--- src/rtl/pixel_write_queue_pkg.sv ---
// Shared framebuffer geometry and the write record that travels through the queue.
package fb_pkg;
    localparam int FB_WIDTH  = 640;
    localparam int FB_HEIGHT = 480;
    localparam int FB_ADDR_W = 19;

    typedef logic [FB_ADDR_W-1:0] fb_addr_t;

    typedef struct packed {
        fb_addr_t addr;
        logic     color;
    } fb_write_t;
endpackage

--- src/rtl/pixel_write_queue_if.sv ---
// Pixel stream in from the line animator and framebuffer RAM write port out.
interface pixel_write_queue_if #(
    parameter int ADDR_W = fb_pkg::FB_ADDR_W
);
    logic              in_valid;
    logic [10:0]       in_x;
    logic [10:0]       in_y;
    logic              in_color;
    logic              fb_ready;
    logic              fb_we;
    logic [ADDR_W-1:0] fb_addr;
    logic              fb_data;

    modport master (
        output in_valid, in_x, in_y, in_color, fb_ready,
        input  fb_we, fb_addr, fb_data
    );

    modport slave (
        input  in_valid, in_x, in_y, in_color, fb_ready,
        output fb_we, fb_addr, fb_data
    );
endinterface

--- src/rtl/pixel_write_queue_fifo.sv ---
// Synchronous FIFO with show-ahead head; a push into a full FIFO lands only when a pop frees the slot.
module sync_fifo
    import fb_pkg::*;
#(
    parameter int  DEPTH = 16,
    parameter type T     = fb_write_t,
    localparam int PTR_W = $clog2(DEPTH)
) (
    input  logic           clk,
    input  logic           reset,
    input  logic           push_i,
    input  logic           pop_i,
    input  T               din_i,
    output T               dout_o,
    output logic           empty_o,
    output logic           full_o,
    output logic [PTR_W:0] count_o
);
    T                 mem_q [DEPTH];
    logic [PTR_W-1:0] wr_ptr_q, wr_ptr_d;
    logic [PTR_W-1:0] rd_ptr_q, rd_ptr_d;
    logic [PTR_W:0]   count_q,  count_d;
    logic             do_push, do_pop;

    assign empty_o = (count_q == '0);
    assign full_o  = (count_q == (PTR_W+1)'(DEPTH));
    assign count_o = count_q;
    assign dout_o  = mem_q[rd_ptr_q];

    assign do_pop  = pop_i && !empty_o;
    assign do_push = push_i && (!full_o || do_pop);

    always_comb begin
        wr_ptr_d = wr_ptr_q;
        rd_ptr_d = rd_ptr_q;
        count_d  = count_q;
        if (do_push) wr_ptr_d = wr_ptr_q + 1'b1;
        if (do_pop)  rd_ptr_d = rd_ptr_q + 1'b1;
        case ({do_push, do_pop})
            2'b10:   count_d = count_q + 1'b1;
            2'b01:   count_d = count_q - 1'b1;
            default: count_d = count_q;
        endcase
    end

    always_ff @(posedge clk) begin
        if (reset) begin
            wr_ptr_q <= '0;
            rd_ptr_q <= '0;
            count_q  <= '0;
        end else begin
            wr_ptr_q <= wr_ptr_d;
            rd_ptr_q <= rd_ptr_d;
            count_q  <= count_d;
        end
    end

    // NOTE: storage has no reset; occupancy gates every read, so stale contents are never observed.
    always_ff @(posedge clk) begin
        if (do_push) mem_q[wr_ptr_q] <= din_i;
    end
endmodule

--- src/rtl/pixel_write_queue.sv ---
// Clips pixels, converts to linear addresses and queues them for the framebuffer write port.
// Build option PIXEL_DEDUP_EN drops requests identical to the last in-range pixel.
module pixel_write_queue
    import fb_pkg::*;
#(
    parameter int WIDTH  = FB_WIDTH,
    parameter int HEIGHT = FB_HEIGHT,
    parameter int ADDR_W = FB_ADDR_W,
    parameter int DEPTH  = 16
) (
    input  logic                clk,
    input  logic                reset,
    pixel_write_queue_if.slave  bus,
    output logic                full_o,
    output logic                busy_o,
    output logic [15:0]         overflow_count_o
);
    localparam int          PTR_W = $clog2(DEPTH);
    localparam logic [10:0] X_LIM = 11'(WIDTH);
    localparam logic [10:0] Y_LIM = 11'(HEIGHT);

    logic              in_range, dup, accept;
    logic [ADDR_W-1:0] pix_addr;
    logic              stage_valid_q, stage_valid_d;
    fb_write_t         stage_q, stage_d;
    fb_write_t         head, last_out_q;
    logic              empty, fifo_full, pop;
    logic [PTR_W:0]    count;
    logic [15:0]       ovf_q, ovf_d;

    assign in_range = (bus.in_x < X_LIM) && (bus.in_y < Y_LIM);
    assign pix_addr = ADDR_W'(bus.in_y) * ADDR_W'(WIDTH) + ADDR_W'(bus.in_x);

`ifdef PIXEL_DEDUP_EN
    logic        last_valid_q, last_valid_d;
    logic [22:0] last_q, last_d;

    assign dup = last_valid_q && (last_q == {bus.in_x, bus.in_y, bus.in_color});

    always_comb begin
        last_valid_d = last_valid_q;
        last_d       = last_q;
        if (bus.in_valid && in_range && !dup) begin
            last_valid_d = 1'b1;
            last_d       = {bus.in_x, bus.in_y, bus.in_color};
        end
    end

    always_ff @(posedge clk) begin
        if (reset) begin
            last_valid_q <= 1'b0;
            last_q       <= '0;
        end else begin
            last_valid_q <= last_valid_d;
            last_q       <= last_d;
        end
    end
`else
    assign dup = 1'b0;
`endif

    assign accept = bus.in_valid && in_range && !dup;

    always_comb begin
        stage_valid_d = accept;
        stage_d       = stage_q;
        if (accept) begin
            stage_d.addr  = fb_addr_t'(pix_addr);
            stage_d.color = bus.in_color;
        end
    end

    sync_fifo #(
        .DEPTH (DEPTH),
        .T     (fb_write_t)
    ) u_fifo (
        .clk     (clk),
        .reset   (reset),
        .push_i  (stage_valid_q),
        .pop_i   (pop),
        .din_i   (stage_q),
        .dout_o  (head),
        .empty_o (empty),
        .full_o  (fifo_full),
        .count_o (count)
    );

    assign pop = !empty && bus.fb_ready;

    // The stage never stalls: a full FIFO with no pop this cycle loses the staged write.
    always_comb begin
        ovf_d = ovf_q;
        if (stage_valid_q && fifo_full && !pop && ovf_q != 16'hFFFF)
            ovf_d = ovf_q + 16'd1;
    end

    always_ff @(posedge clk) begin
        if (reset) begin
            stage_valid_q <= 1'b0;
            ovf_q         <= '0;
            last_out_q    <= '0;
        end else begin
            stage_valid_q <= stage_valid_d;
            ovf_q         <= ovf_d;
            if (pop) last_out_q <= head;
        end
    end

    always_ff @(posedge clk) begin
        stage_q <= stage_d;
    end

    // When drained, the port keeps showing the most recently written entry.
    assign bus.fb_we     = !empty;
    assign bus.fb_addr   = empty ? last_out_q.addr  : head.addr;
    assign bus.fb_data   = empty ? last_out_q.color : head.color;
    assign full_o           = fifo_full;
    assign busy_o           = stage_valid_q || !empty;
    assign overflow_count_o = ovf_q;
endmodule

--- src/flat_wrapper.sv ---
// flat-port wrapper written by rule: the top's interface ports become plain ports
module pixel_write_queue_flat import fb_pkg::*;
#(
    parameter int WIDTH  = FB_WIDTH,
    parameter int HEIGHT = FB_HEIGHT,
    parameter int ADDR_W = FB_ADDR_W,
    parameter int DEPTH  = 16
)
  (clk, reset, full_o, busy_o, overflow_count_o, bus_in_valid, bus_in_x, bus_in_y, bus_in_color, bus_fb_ready, bus_fb_we, bus_fb_addr, bus_fb_data);
  pixel_write_queue_if #(.ADDR_W(ADDR_W)) bus_i ();
  input  logic clk;
  input  logic reset;
  output logic full_o;
  output logic busy_o;
  output logic [15:0] overflow_count_o;
  input wire logic [$bits(bus_i.in_valid)-1:0] bus_in_valid;
  input wire logic [$bits(bus_i.in_x)-1:0] bus_in_x;
  input wire logic [$bits(bus_i.in_y)-1:0] bus_in_y;
  input wire logic [$bits(bus_i.in_color)-1:0] bus_in_color;
  input wire logic [$bits(bus_i.fb_ready)-1:0] bus_fb_ready;
  output wire logic [$bits(bus_i.fb_we)-1:0] bus_fb_we;
  output wire logic [$bits(bus_i.fb_addr)-1:0] bus_fb_addr;
  output wire logic [$bits(bus_i.fb_data)-1:0] bus_fb_data;
  assign bus_i.in_valid = bus_in_valid;
  assign bus_i.in_x = bus_in_x;
  assign bus_i.in_y = bus_in_y;
  assign bus_i.in_color = bus_in_color;
  assign bus_i.fb_ready = bus_fb_ready;
  assign bus_fb_we = bus_i.fb_we;
  assign bus_fb_addr = bus_i.fb_addr;
  assign bus_fb_data = bus_i.fb_data;
  pixel_write_queue #(.WIDTH(WIDTH), .HEIGHT(HEIGHT), .ADDR_W(ADDR_W), .DEPTH(DEPTH)) u_core (.clk(clk), .reset(reset), .bus(bus_i), .full_o(full_o), .busy_o(busy_o), .overflow_count_o(overflow_count_o));
endmodule
--- config.mk ---
export PLATFORM = asap7
export DESIGN_NAME = pixel_write_queue_flat
export DESIGN_NICKNAME = d
export VERILOG_FILES = /design/src/rtl/pixel_write_queue_pkg.sv /design/src/rtl/pixel_write_queue_if.sv /design/src/rtl/pixel_write_queue_fifo.sv /design/src/rtl/pixel_write_queue.sv /design/src/flat_wrapper.sv
export SDC_FILE = /design/constraint.sdc
export NUM_CORES = 1
export LEC_CHECK = 0
export BUFFER_PORTS_ARGS = -buffer_cell BUFx4_ASAP7_75t_R
export CORE_ASPECT_RATIO = 1.5
export CORE_UTILIZATION = 56
export CORNER = TC
export CTS_BUF_LIST = BUFx4_ASAP7_75t_R BUFx8_ASAP7_75t_R BUFx16f_ASAP7_75t_R
export DETAILED_ROUTE_END_ITERATION = 8
export GPL_TIMING_DRIVEN = 0
export PLACE_DENSITY = 0.78
export SETUP_SLACK_MARGIN = 20.0
export SKIP_LAST_GASP = 1
export SYNTH_ARGS = -nofsm -noshare
export SYNTH_HDL_FRONTEND = slang
export SYNTH_SLANG_ARGS = --single-unit
--- constraint.sdc ---
# times in ps, capacitances in fF
create_clock -name clk -period 473 [get_ports clk]
set_clock_uncertainty 15 [all_clocks]
set_input_delay 70.95 -clock clk [delete_from_list [all_inputs] [get_ports clk]]
set_output_delay 70.95 -clock clk [all_outputs]
set_load 1 [all_outputs]
# Word level (Yosys, flattened, before mapping)
# Memories as Yosys holds them, arrays and structs flattened. A register that Yosys moved wholly into a read port is not among the register bits.
# Index checks and enable logic that the tools add are counted.
classes:
  n_addsub: 6
  multipliers: 1
  order_cmp: 2
  n_eq_ne: 4
  muxes: 7
  n_reduce_logical: 15
op_table:
  columns: ["operator", "n"]
  rows:
  - ["$add 19x11->19", 1]
  - ["$mux 19", 1]
  - ["$add 16x1->16 const B", 1]
  - ["$ne 16x16->1 const B", 1]
  - ["$mul 11x3->12 const B", 1]
  - ["$lt 11x10->1 const B", 1]
  - ["$lt 11x9->1 const B", 1]
  - ["$pmux 5 s2", 1]
  - ["$add 4x1->4 const B", 2]
  - ["$logic_and 1x1->1", 8]
  - ["$mux 4", 2]
  - ["$add 5x1->5 const B", 1]
  - ["$eq 5x5->1 const B", 1]
  - ["$logic_not 5->1", 1]
  - ["$sub 5x1->5 const B", 1]
  - ["$logic_not 1->1", 3]
  - ["$mux 1", 3]
  - ["$eq 2x1->1 const B", 1]
  - ["$eq 2x2->1 const B", 1]
  - ["$logic_or 1x1->1", 2]
  - ["$reduce_bool 2->1", 1]
word_totals:
  ff_bits: 70
  ramBits: 320
  input_bits: 27
  wordCells: 45
  n_memories: 1
memory_table:
  columns: ["name", "words", "width", "read_ports", "rd_clocked_by_memory_dff", "write_ports", "line_no", "rtl"]
  rows:
  - ["u_core.u_fifo.mem_q", 16, 20, 1, 1, 1, "pixel_write_queue_fifo.sv:19", "T mem_q [DEPTH];"]

# Logic depth before layout (Yosys ltp)
# Gate-level depths: netlist (run 1).
logic_depth:
  word_depth: 8
  mapped_depth: 13
  mapped_depth_nobuf: 13

# Cells and area by module
# Synthesis (run 1) repeated with hierarchy kept, for this count alone.
hier_totals:
  hier_cells: 2251
  area_unflattened_um2: 281.963
by_module_without_submodules:
  columns: ["module", "n_inst", "cells_each", "area_each_um2", "seq_area_each_um2"]
  rows:
  - ["sync_fifo", 1, 1832, 230.437, 98.269]
  - ["pixel_write_queue", 1, 419, 51.526, 16.621]

# Worst setup path after synthesis (run 1)
# No wires, ideal clock.
synth_timing:
  path_kind: "in2reg"
  start: "input port bus_in_y[4]"
  end: "register u_core.stage_q[19] (netlist bit)"
  setup_ps: 20.1
  arrival_ps: 450.2
  path_slack_ps: -12.3
  cell_stages: 13
  path_buffers: 1
  cell_sequence: "BUFx3 > XOR2x2 > FAx1 > INVx1 > FAx1 > XOR2x2 > XNOR2x2 > XNOR2x2 > AND3x4 > AND4x2 > AND3x2 > OR4x1 > AND3x2"
synth_via:
  elab_chain_cells: 3
  word_cells_on_any_way: 5
  classes_between: "1 x add/sub; 1 x mul; 1 x order compare; 2 x reduce/logical"
synth_rtl:
  columns: ["element", "line_no", "rtl"]
  rows:
  - ["start: declaration", "flat_wrapper.sv:18", "input wire logic [$bits(bus_i.in_y)-1:0] bus_in_y;"]
  - ["branches (longest 3 deep; another with $add 19x11->19)", null, null]
  - ["end signal: assignment", "pixel_write_queue.sv:110", "stage_q <= stage_d;"]
  - ["end: declaration", "pixel_write_queue.sv:25", "fb_write_t stage_q, stage_d;"]
# Several ways; the timed one is not identified.
# A chain may end at the register's enable or synchronous reset.

==> flow_metrics.tcl, run 1 <==
set metrics [dict create \
    outcome "finished with violations" \
    violations "setup timing" \
    detail-route-antenna-nets 0 \
    power_density_nw_per_um2 9610 \
    grt_max_degree 26 \
    worst_setup_path_start_kind "flip-flop" \
    dr.pass1.iters 4 \
    arrival_ps 423 \
    hold_violations 0 \
    rsz0062_at_grt "true" \
    wl_per_cell_um 2.67 \
    post-route-min-period_ps 509 \
    via_count 20000 \
    track_usage_pct 13.4 \
    synth_cells 2257 \
    final_net_count 2389 \
    slew_headroom_pct 73.0 \
    switching_power_uw 987 \
    yosysMostFrequentCell "DFFHQNx1" \
    critPathMaxStageDelay_ps 56 \
    ios 66 \
    crit_required_ps 387 \
    fmax_ghz 1.96 \
    clk_latency_ps 95 \
    drt-initial-drc-count 507 \
    ys_ff_latch 394 \
    yosysTopAreaCellShare_pct 40.1 \
    synth_area_um2 287 \
    cts_tree "built" \
    fp.coreArea_um2 507 \
    swShare_pct 33.1 \
    port_buffers 63 \
    hold_path.class "in -> reg" \
    fillers 2678 \
    worst_ir_drop_vdd_mv 4.37 \
    ys.flop_type "DFFHQNx1" \
    m3_usage_pct 31.3 \
    grt_pass1_wl_mm 10.2 \
    hold_ws_ps 9.35 \
    dp_hpwl_mm 5.22 \
    busiest_layer "M3" \
    use_m4_pct 1.72 \
    fp.dieArea_um2 608 \
    seq_area_frac_synth_pct 40.1 \
    ys_types 37 \
    yosys-top-cells-area "DFFHQNx1 40%, AOI21x1 12%, NAND2x1 8.1%, OA211x2 6.7%, AND2x2 5.7%" \
    pwr-share-comb_pct 39.6 \
    p_leak_nw 318 \
    die_h_um 29.7 \
    seqPwrFrac_pct 37.8 \
    post-place-cells 2524 \
    totalWireLength_mm 6.87 \
    worst_pin_slew_ps 86.5 \
    cts_made_buffers 20 \
    die_w_um 20.5 \
    synth_common_cells "394 x DFFHQNx1, 284 x AOI21x1, 267 x NAND2x1, 207 x BUFx2, 192 x INVx1" \
    viasPerCell 7.77 \
    path_class "reg -> out" \
    power.total_mw 2.98 \
    start_util_pct 56.5 \
    final.setup.tns_ps -551 \
    grt_use_m2_pct 27.0 \
    pwr-share-clk_pct 22.6 \
    cts.sinks 394 \
    max-cap-violations 0 \
    internal_power_mw 1.99 \
    area_growth_pct 8.14 \
    avgSynthCellArea_um2 0.127 \
    synth_warnings 1 \
    routabilityCongestion 0.626 \
    path_cells "BUFx6f -> BUFx12f -> BUFx12f -> NAND2x1 -> OA211x2 -> OR3x1 -> AND3x1 -> AO21x1 -> OA21x2 -> BUFx4" \
    fin_cells 2572 \
    fin_ws_ps -36.3 \
    grt_overflow 0 \
    crit_fanout 10 \
    fin_crit_sh_pct 108 \
    num_antenna_cells 0 \
    cts.path.max_buffers 3 \
    clkTransAtPathRegs_ps 19 \
    drv_slew 0 \
    cpMostUsedCell "BUFx12f" \
    finalSetupViolCount 20 \
    synthArstFlopShare_pct 0 \
    cts_max_level 1 \
    cts-root-buf "BUFx8" \
    synth_top_area_cell "DFFHQNx1" \
    grt_pass1_vias 18500 \
    slowest_stage "DFFHQNx1" \
    drive_gt1_share_pct 36.1 \
    drc 0 \
    synth_nets 2290 \
    critPathCaptureType "output pin" \
    rows 102 \
]
[placed cells by master (no fill, tap or decap), types with 4 or more instances in the layout]
cell type,Yosys,routed
DFFHQNx1,394,393
AOI21x1,284,284
NAND2x1,267,267
INVx1,192,191
AND2x2,187,187
BUFx2,207,185
OA211x2,165,165
AND3x1,162,162
OA21x2,107,107
AO21x1,72,72
BUFx4,0,66
OR3x1,62,62
OR2x2,32,32
OAI21x1,28,28
XNOR2x2,24,24
NOR2x1,21,21
BUFx16f,0,19
BUFx3,1,17
BUFx4f,1,11
XOR2x2,9,9
BUFx8,0,7
BUFx6f,0,6
FAx1,6,6
OR4x1,5,5
INVx2,0,5
AND4x1,4,4
BUFx12f,0,4
[power groups by stage]
stage	clock, mW	sequential [mW]	combinational (mW)
3_3_place_gp	0	1.16	1.13
4_1_cts	0.671	1.13	1.17
5_1_grt	0.697	1.13	1.22
6_report	0.673	1.13	1.18
2_1_floorplan	0	1.16	0.840
3_5_place_dp	0	1.16	1.13
[final timing paths]
| path | endpoint | slack [ps] | startpoint | depth (start not counted) |
|---|---|---|---|---|
| hold reg to reg | u_core.u_fifo.mem_q[5][19] | 38 | u_core.u_fifo.mem_q[5][19] | 1 |
| setup / recovery | bus_fb_addr[15] | -36 | flip-flop | 10 |
| setup reg to reg | u_core.u_fifo.mem_q[11][4] | 69 | u_core.u_fifo.count_o[3] | 8 |
| hold / removal | u_core.stage_q[3] | 9 | bus_in_x[2] | 3 |
[layer usage]
layer | wire length (µm) | part of all wire [%]
M7 | 0 | 0
M3 | 3830 | 56
M2 | 2180 | 32
M4 | 534 | 7.8
M6 | 0 | 0
M5 | 331 | 4.8
[area by class of cell]
| cell class | instances | area (µm²) | share of cell area (%) |
|---|---|---|---|
| Buffer | 209 | 17.1 | 5.51 |
| Clock buffer | 29 | 7.63 | 2.46 |
| Clock inverter | 5 | 0.292 | 0.0941 |
| Inverter | 192 | 8.43 | 2.72 |
| Multi-Input combinational cell | 1462 | 148 | 47.8 |
| Sequential cell | 394 | 115 | 37.1 |
| Tap cell | 204 | 5.95 | 1.92 |
| Timing Repair Buffer | 77 | 7.52 | 2.43 |
[through the flow]
| step | area (µm²) | setup slack [ps] | util, % |
|---|---|---|---|
| finish | 310 | -36.3 | 61.1 |
| global route | 310 | -38.7 | 61.1 |
| CTS | 310 | -29.6 | 61.1 |
| detailed placement | 299 | -38.1 | 59.0 |
| global placement | 299 | -37.8 | 59.0 |
| floorplan | 287 | 7.17 | - |
[critical path: cells and delay by family, from the launching register on]
family / cells / cell delay, ps
AND/OR/NAND/NOR: 3 / 76
AO/OA/AOI/OAI: 3 / 93
buffers and inverters: 4 / 95
flip-flops: 1 / 56
[state kept, by name, indices dropped and copies added, names as in the netlist, named ones only]
name                     flops
u_core.u_fifo.count_o        5
u_core.last_out_q           20
u_core.stage_valid_q         1
u_core.u_fifo.rd_ptr_q       4
u_core.stage_q              20
u_core.u_fifo.mem_q        320
u_core.overflow_count_o     16
u_core.u_fifo.wr_ptr_q       4
[kinds of logic after synthesis]
family	Yosys count	synth area share, %
AND/OR/NAND/NOR	750	23.1
XOR/XNOR	35	1.97
buffers and inverters	401	8.26
flip-flops	394	40.1
adder cells (fa/ha/maj)	10	0.615
AO/OA/AOI/OAI	667	26.0
[timing repair]
item	4_1_cts	5_1_grt
pin swaps	0	2
setup buffers	1	0
hold buffers	11	0
cloned	1	1
gates resized for setup	59	8
endpoints found under the hold margin	11	0
endpoints found under the setup margin	20	20
(Power assumes the default switching activity.)
==> run 2, diff against run 1 <==
--- a/config.mk
+++ b/config.mk
@@ -12,9 +12,10 @@
 export CTS_BUF_LIST = BUFx4_ASAP7_75t_R BUFx8_ASAP7_75t_R BUFx16f_ASAP7_75t_R
 export DETAILED_ROUTE_END_ITERATION = 8
 export GPL_TIMING_DRIVEN = 0
-export PLACE_DENSITY = 0.78
+export PLACE_DENSITY = 0.81
 export SETUP_SLACK_MARGIN = 20.0
 export SKIP_LAST_GASP = 1
 export SYNTH_ARGS = -nofsm -noshare
 export SYNTH_HDL_FRONTEND = slang
 export SYNTH_SLANG_ARGS = --single-unit
+export TNS_END_PERCENT = 100
==> run 2 against run 1 <==
Effect of this change: register-to-register slack hardly changed; setup slack better by 3.8 ps; wire length is 0.64% lower; combinational power hardly changed; largest cell class unchanged; non-clock buffer count is 2 lower; fmax is 0.75% higher; final cell count hardly changed; final area hardly changed; flip-flop and latch count stayed put; the run still ends with setup timing unresolved; via count hardly changed.
==> flow_metrics.tcl, run 2 (synthesis results as in run 1) <==
set metrics [dict create \
    outcome "finished with violations" \
    violations "setup timing" \
    fillers 2632 \
    path_class "reg -> out" \
    multi_input_area_um2 148 \
    fmax_ghz 1.98 \
    grt_max_degree 27 \
    fp.dieArea_um2 608 \
    dp_hpwl_mm 5.20 \
    die_w_um 20.5 \
    reg2reg_slack_ps 68 \
    hold_path.class "in -> reg" \
    routabilityCongestion 0.633 \
    start_util_pct 56.5 \
    grt_use_m2_pct 26.5 \
    design_area_um2 310 \
    path_cells "BUFx6f -> BUFx12f -> BUFx2 -> OA211x2 -> OR3x1 -> AND3x1 -> AO21x1 -> OA21x2 -> BUFx4" \
    cts_max_level 1 \
    finalSetupViolCount 20 \
    wl_per_cell_um 2.65 \
    track_usage_pct 13.4 \
    post-route-min-period_ps 506 \
    reg2reg_depth 8 \
    die_h_um 29.7 \
    p_leak_nw 318 \
    ios 66 \
    dr.pass1.iters 4 \
    r2r_end "u_core.u_fifo.mem_q[11][5]" \
    regToRegStartpoint "u_core.u_fifo.count_o[3]" \
    clkTransAtPathRegs_ps 19 \
    max-cap-violations 0 \
    drc 0 \
    grt_pass1_wl_mm 10.1 \
    clk_latency_ps 95 \
    slowest_stage "DFFHQNx1" \
    crit_required_ps 387 \
    hold_ws_ps 10.9 \
    power_density_nw_per_um2 9650 \
    cp_num_cells 9 \
    critPathMaxStageDelay_ps 56 \
    slew_headroom_pct 72.0 \
    largest_reg_flops 320 \
    viasPerCell 7.77 \
    fin_ws_ps -32.5 \
    final_net_count 2387 \
    worst_pin_slew_ps 89.5 \
    detail-route-antenna-nets 0 \
    arrival_ps 420 \
    placed_area_um2 299 \
    m3_usage_pct 32.0 \
    worst_setup_path_start_kind "flip-flop" \
    port_buffers 63 \
    drt-initial-drc-count 498 \
    cts.sinks 394 \
    totalWireLength_mm 6.83 \
    fin_crit_sh_pct 107 \
    final.setup.tns_ps -596 \
    fin_util_pct 61.2 \
    dp_slack_ps -39.2 \
    crit_fanout 10 \
    cts_tree "built" \
    path_delay_family "buffers and inverters" \
    use_m4_pct 1.44 \
    regArea_um2 115 \
    worst_ir_drop_vdd_mv 3.79 \
    regMostFlops "u_core.u_fifo.mem_q" \
    critical_path_buf_inv_count 4 \
    critPathCaptureType "output pin" \
    hold_violations 0 \
    final_common_cell "DFFHQNx1" \
    largest_registers "u_core.u_fifo.mem_q x320, u_core.last_out_q x20, u_core.stage_q x20" \
    drive_gt1_share_pct 36.1 \
    cts.path.max_buffers 3 \
    grt_overflow 0 \
    cts_made_buffers 20 \
    num_antenna_cells 0 \
    busiest_layer "M3" \
    area_growth_pct 8.24 \
    grt_pass1_vias 18600 \
    fp.coreArea_um2 507 \
    cts-root-buf "BUFx8" \
    crit_path_end "bus_fb_addr[2]" \
    via_count 20000 \
    rsz0062_at_grt "true" \
    drv_slew 0 \
    rows 102 \
    layout_common_cells "393 x DFFHQNx1, 284 x AOI21x1, 267 x NAND2x1, 191 x INVx1, 187 x AND2x2" \
]
==> run 2: cell count changes in the layout (fill, tap and decap cells not counted) <==
cell / delta
BUFx8: +1
CKINVDCx5p33: +1
BUFx6f: +1
INVx2: -4
INVx3: +2
BUFx2: -1
INVx5: +2
BUFx4f: -4
BUFx4: -1
BUFx3: +2
==> run 2: how the worst min path moves through the flow <==
stage,start,to,slack (ps),cells past startpoint
after detailed placement,u_core.u_fifo.mem_q[7][13],u_core.u_fifo.mem_q[7][13],38,1
after global placement,u_core.u_fifo.mem_q[1][8],u_core.u_fifo.mem_q[1][8],38,1
after global routing,bus_in_x[1],u_core.stage_q[2],8,3
after floorplan,u_core.u_fifo.mem_q[15][10],u_core.u_fifo.mem_q[15][10],37,1
after CTS,bus_in_x[1],u_core.stage_q[2],10,3
final,bus_in_x[1],u_core.stage_q[2],11,3
==> run 2: report_power, final <==
group / leakage (nW) / switching [mW] / internal (mW)
Combinational: 221 / 0.613 / 0.567
Sequential: 84.4 / 0.0417 / 1.09
Clock: 12.5 / 0.342 / 0.346
==> run 2: worst register-to-register path: stages (launching register included) <==
cell and delay, ps:
DFFHQNx1 69, AND4x1 49, AND3x1 39, OR2x2 29, OR3x1 47, NOR2x1 46
BUFx2 51, NAND2x1 22, OA21x2 24
==> run 2: cell type report <==
cell class	count	area share (%)
multi-input cells	1462	47.8
flip-flops and latches	394	37.0
plain buffers	209	5.50
inverters	192	2.72
clock buffers	29	2.48
repair buffers	75	2.36
well taps	204	1.92
clock inverters	6	0.235
==> run 2: stage by stage <==
stage                     power (mW)  std cells
after global routing            3.06       2571
after floorplan                 2.00       2257
after CTS                       2.99       2571
after detailed placement        2.30       2524
after global placement          2.29       2524
final                           3.00       2571
==> run 2: per-layer routing <==
layer / vias up / wire length [µm]
M1: 7668 / -
M2: 11000 / 2070
M3: 1122 / 3880
M4: 162 / 574
M5: 2 / 295
M6: 2 / 0
M7: - / 1
==> run 2: repair_timing <==
item	4_1_cts	5_1_grt
hold buffers	10	0
hold endpoints to repair	11	0
gates resized for setup	62	3
setup buffers	1	0
cloned	1	0
setup endpoints to repair	20	20
==> run 3, diff against run 2 <==
--- a/config.mk
+++ b/config.mk
@@ -13,7 +13,6 @@
 export DETAILED_ROUTE_END_ITERATION = 8
 export GPL_TIMING_DRIVEN = 0
 export PLACE_DENSITY = 0.81
-export SETUP_SLACK_MARGIN = 20.0
 export SKIP_LAST_GASP = 1
 export SYNTH_ARGS = -nofsm -noshare
 export SYNTH_HDL_FRONTEND = slang
==> run 3 against run 2 <==
Effect of this change: the flow still finishes with violations (setup timing); fmax is 0.76% lower; setup slack worse by 3.9 ps; critical endpoint is now bus_fb_addr[15]; highest routed layer is now M6; first-iteration DRC count is 6.0% higher; flip-flop and latch count unchanged; critical path type unchanged.
==> flow_metrics.tcl, run 3 (synthesis results as in run 1) <==
set metrics [dict create \
    cpMostUsedCell "BUFx3" \
    num_antenna_cells 0 \
    layout_common_cells "393 x DFFHQNx1, 284 x AOI21x1, 267 x NAND2x1, 191 x INVx1, 187 x AND2x2" \
    drive_gt1_share_pct 36.1 \
    clkTransAtPathRegs_ps 19 \
    rsz0062_at_grt "true" \
    largest_registers "u_core.u_fifo.mem_q x320, u_core.last_out_q x20, u_core.stage_q x20" \
    power_density_nw_per_um2 9660 \
    grt_pass1_wl_mm 10.3 \
    largest_reg_flops 320 \
    start_util_pct 56.5 \
    hold_path.class "in -> reg" \
    outcome "finished with violations" \
    path_delay_family "buffers and inverters" \
    die_h_um 29.7 \
    drv_slew 0 \
    cts.path.max_buffers 3 \
    track_usage_pct 13.5 \
    crit_fanout 10 \
    path_class "reg -> out" \
    drc 0 \
    clk_latency_ps 96 \
    worst_setup_path_start_kind "flip-flop" \
    slew_headroom_pct 72.1 \
    rows 102 \
    cts-root-buf "BUFx8" \
    cts_made_buffers 21 \
    worst_pin_slew_ps 89.3 \
    wl_per_cell_um 2.68 \
    fin_ws_ps -36.4 \
    arrival_ps 423 \
    totalWireLength_mm 6.90 \
    drt-initial-drc-count 528 \
    slowest_stage "DFFHQNx1" \
    port_buffers 63 \
    dr.pass1.iters 5 \
    cts_tree "built" \
    crit_required_ps 387 \
    path_cells "BUFx6f -> BUFx3 -> BUFx3 -> OA211x2 -> OR3x1 -> AND3x1 -> AO21x1 -> OA21x2 -> BUFx4" \
    critPathCaptureType "output pin" \
    fmax_ghz 1.96 \
    hold_ws_ps 8.48 \
    ios 66 \
    detail-route-antenna-nets 0 \
    max-cap-violations 0 \
    routabilityCongestion 0.639 \
    cts_max_level 1 \
    regToRegStartpoint "u_core.u_fifo.count_o[3]" \
    fillers 2577 \
    multi_input_area_um2 148 \
    critPathMaxStageDelay_ps 54 \
    regArea_um2 115 \
    grt_max_degree 27 \
    via_count 20300 \
    final_net_count 2388 \
    violations "setup timing" \
    fp.coreArea_um2 507 \
    critical_path_buf_inv_count 4 \
    grt_pass1_vias 18800 \
    dp_slack_ps -43.4 \
    fp.dieArea_um2 608 \
    post-route-min-period_ps 509 \
    grt_overflow 0 \
    final_common_cell "DFFHQNx1" \
    die_w_um 20.5 \
    hold_violations 0 \
    area_growth_pct 8.12 \
    regMostFlops "u_core.u_fifo.mem_q" \
    worst_ir_drop_vdd_mv 4.17 \
    p_leak_nw 318 \
    cts.sinks 394 \
    holdCritStartpoint "bus_in_x[4]" \
    finalSetupViolCount 20 \
    viasPerCell 7.91 \
    dp_hpwl_mm 5.26 \
    fin_crit_sh_pct 108 \
]
[run 3: cell types whose count changed in the layout (fill, tap and decap cells not counted), sizes merged]
cell and change:
INV +3, CKINVDC -1, BUF -1
[run 3: what timing repair did]
item,CTS,global route
endpoints found under the setup margin,20,20
resized for setup,60,7
hold buffers,10,0
hold endpoints to repair,11,0
pin swaps,1,1
setup buffers,1,0
gates cloned,1,0
[run 3: path summary, 6_finish.rpt]
path	end	slack, ps	cells after the start
min reg2reg	u_core.u_fifo.mem_q[5][1]	38	1
max	bus_fb_addr[15]	-36	9
max reg2reg	u_core.u_fifo.mem_q[11][18]	75	8
min	u_core.stage_q[5]	8	3
[run 3: worst reg2reg max path: stages (launching register included)]
cell and delay (ps):
DFFHQNx1 68, AND4x1 49, AND3x1 40, OR2x2 30
OR3x1 43, NOR2x1 42, BUFx2 49, NAND2x1 23
OA21x2 25
[run 3: cell type report]
type / instances / area share (%)
Clock buffer: 28 / 2.36
Sequential cell: 394 / 37.1
Buffer: 209 / 5.48
Clock inverter: 8 / 0.273
Timing Repair Buffer: 75 / 2.37
Multi-Input combinational cell: 1462 / 47.8
Tap cell: 204 / 1.92
Inverter: 192 / 2.72
[run 3: power by group]
part | internal, mW | switching, mW
clock | 0.333 | 0.350
combinational | 0.565 | 0.616
sequential | 1.09 | 0.0418
total | 1.99 | 1.01
[run 3: per-stage QoR]
stage          utilization (%)  instance area (µm²)  setup TNS, ps  power (mW)  std cells
4_1_cts                   61.1                  310           -559        2.98       2572
3_3_place_gp              59.0                  299          -87.1        2.29       2524
5_1_grt                   61.1                  310           -799        3.05       2572
2_1_floorplan                -                  287              0        2.00       2257
6_report                  61.1                  310           -627        2.99       2572
3_5_place_dp              59.0                  299          -99.3        2.30       2524
[run 3: layer usage]
metal | vias to the layer above | global-route usage, % | wire [µm]
M7 | - | 0 | 0
M6 | 0 | 0 | 5
M5 | 6 | 3.80 | 286
M4 | 169 | 1.46 | 604
M3 | 1240 | 32.4 | 3910
M2 | 11300 | 27.0 | 2090
M1 | 7670 | - | -
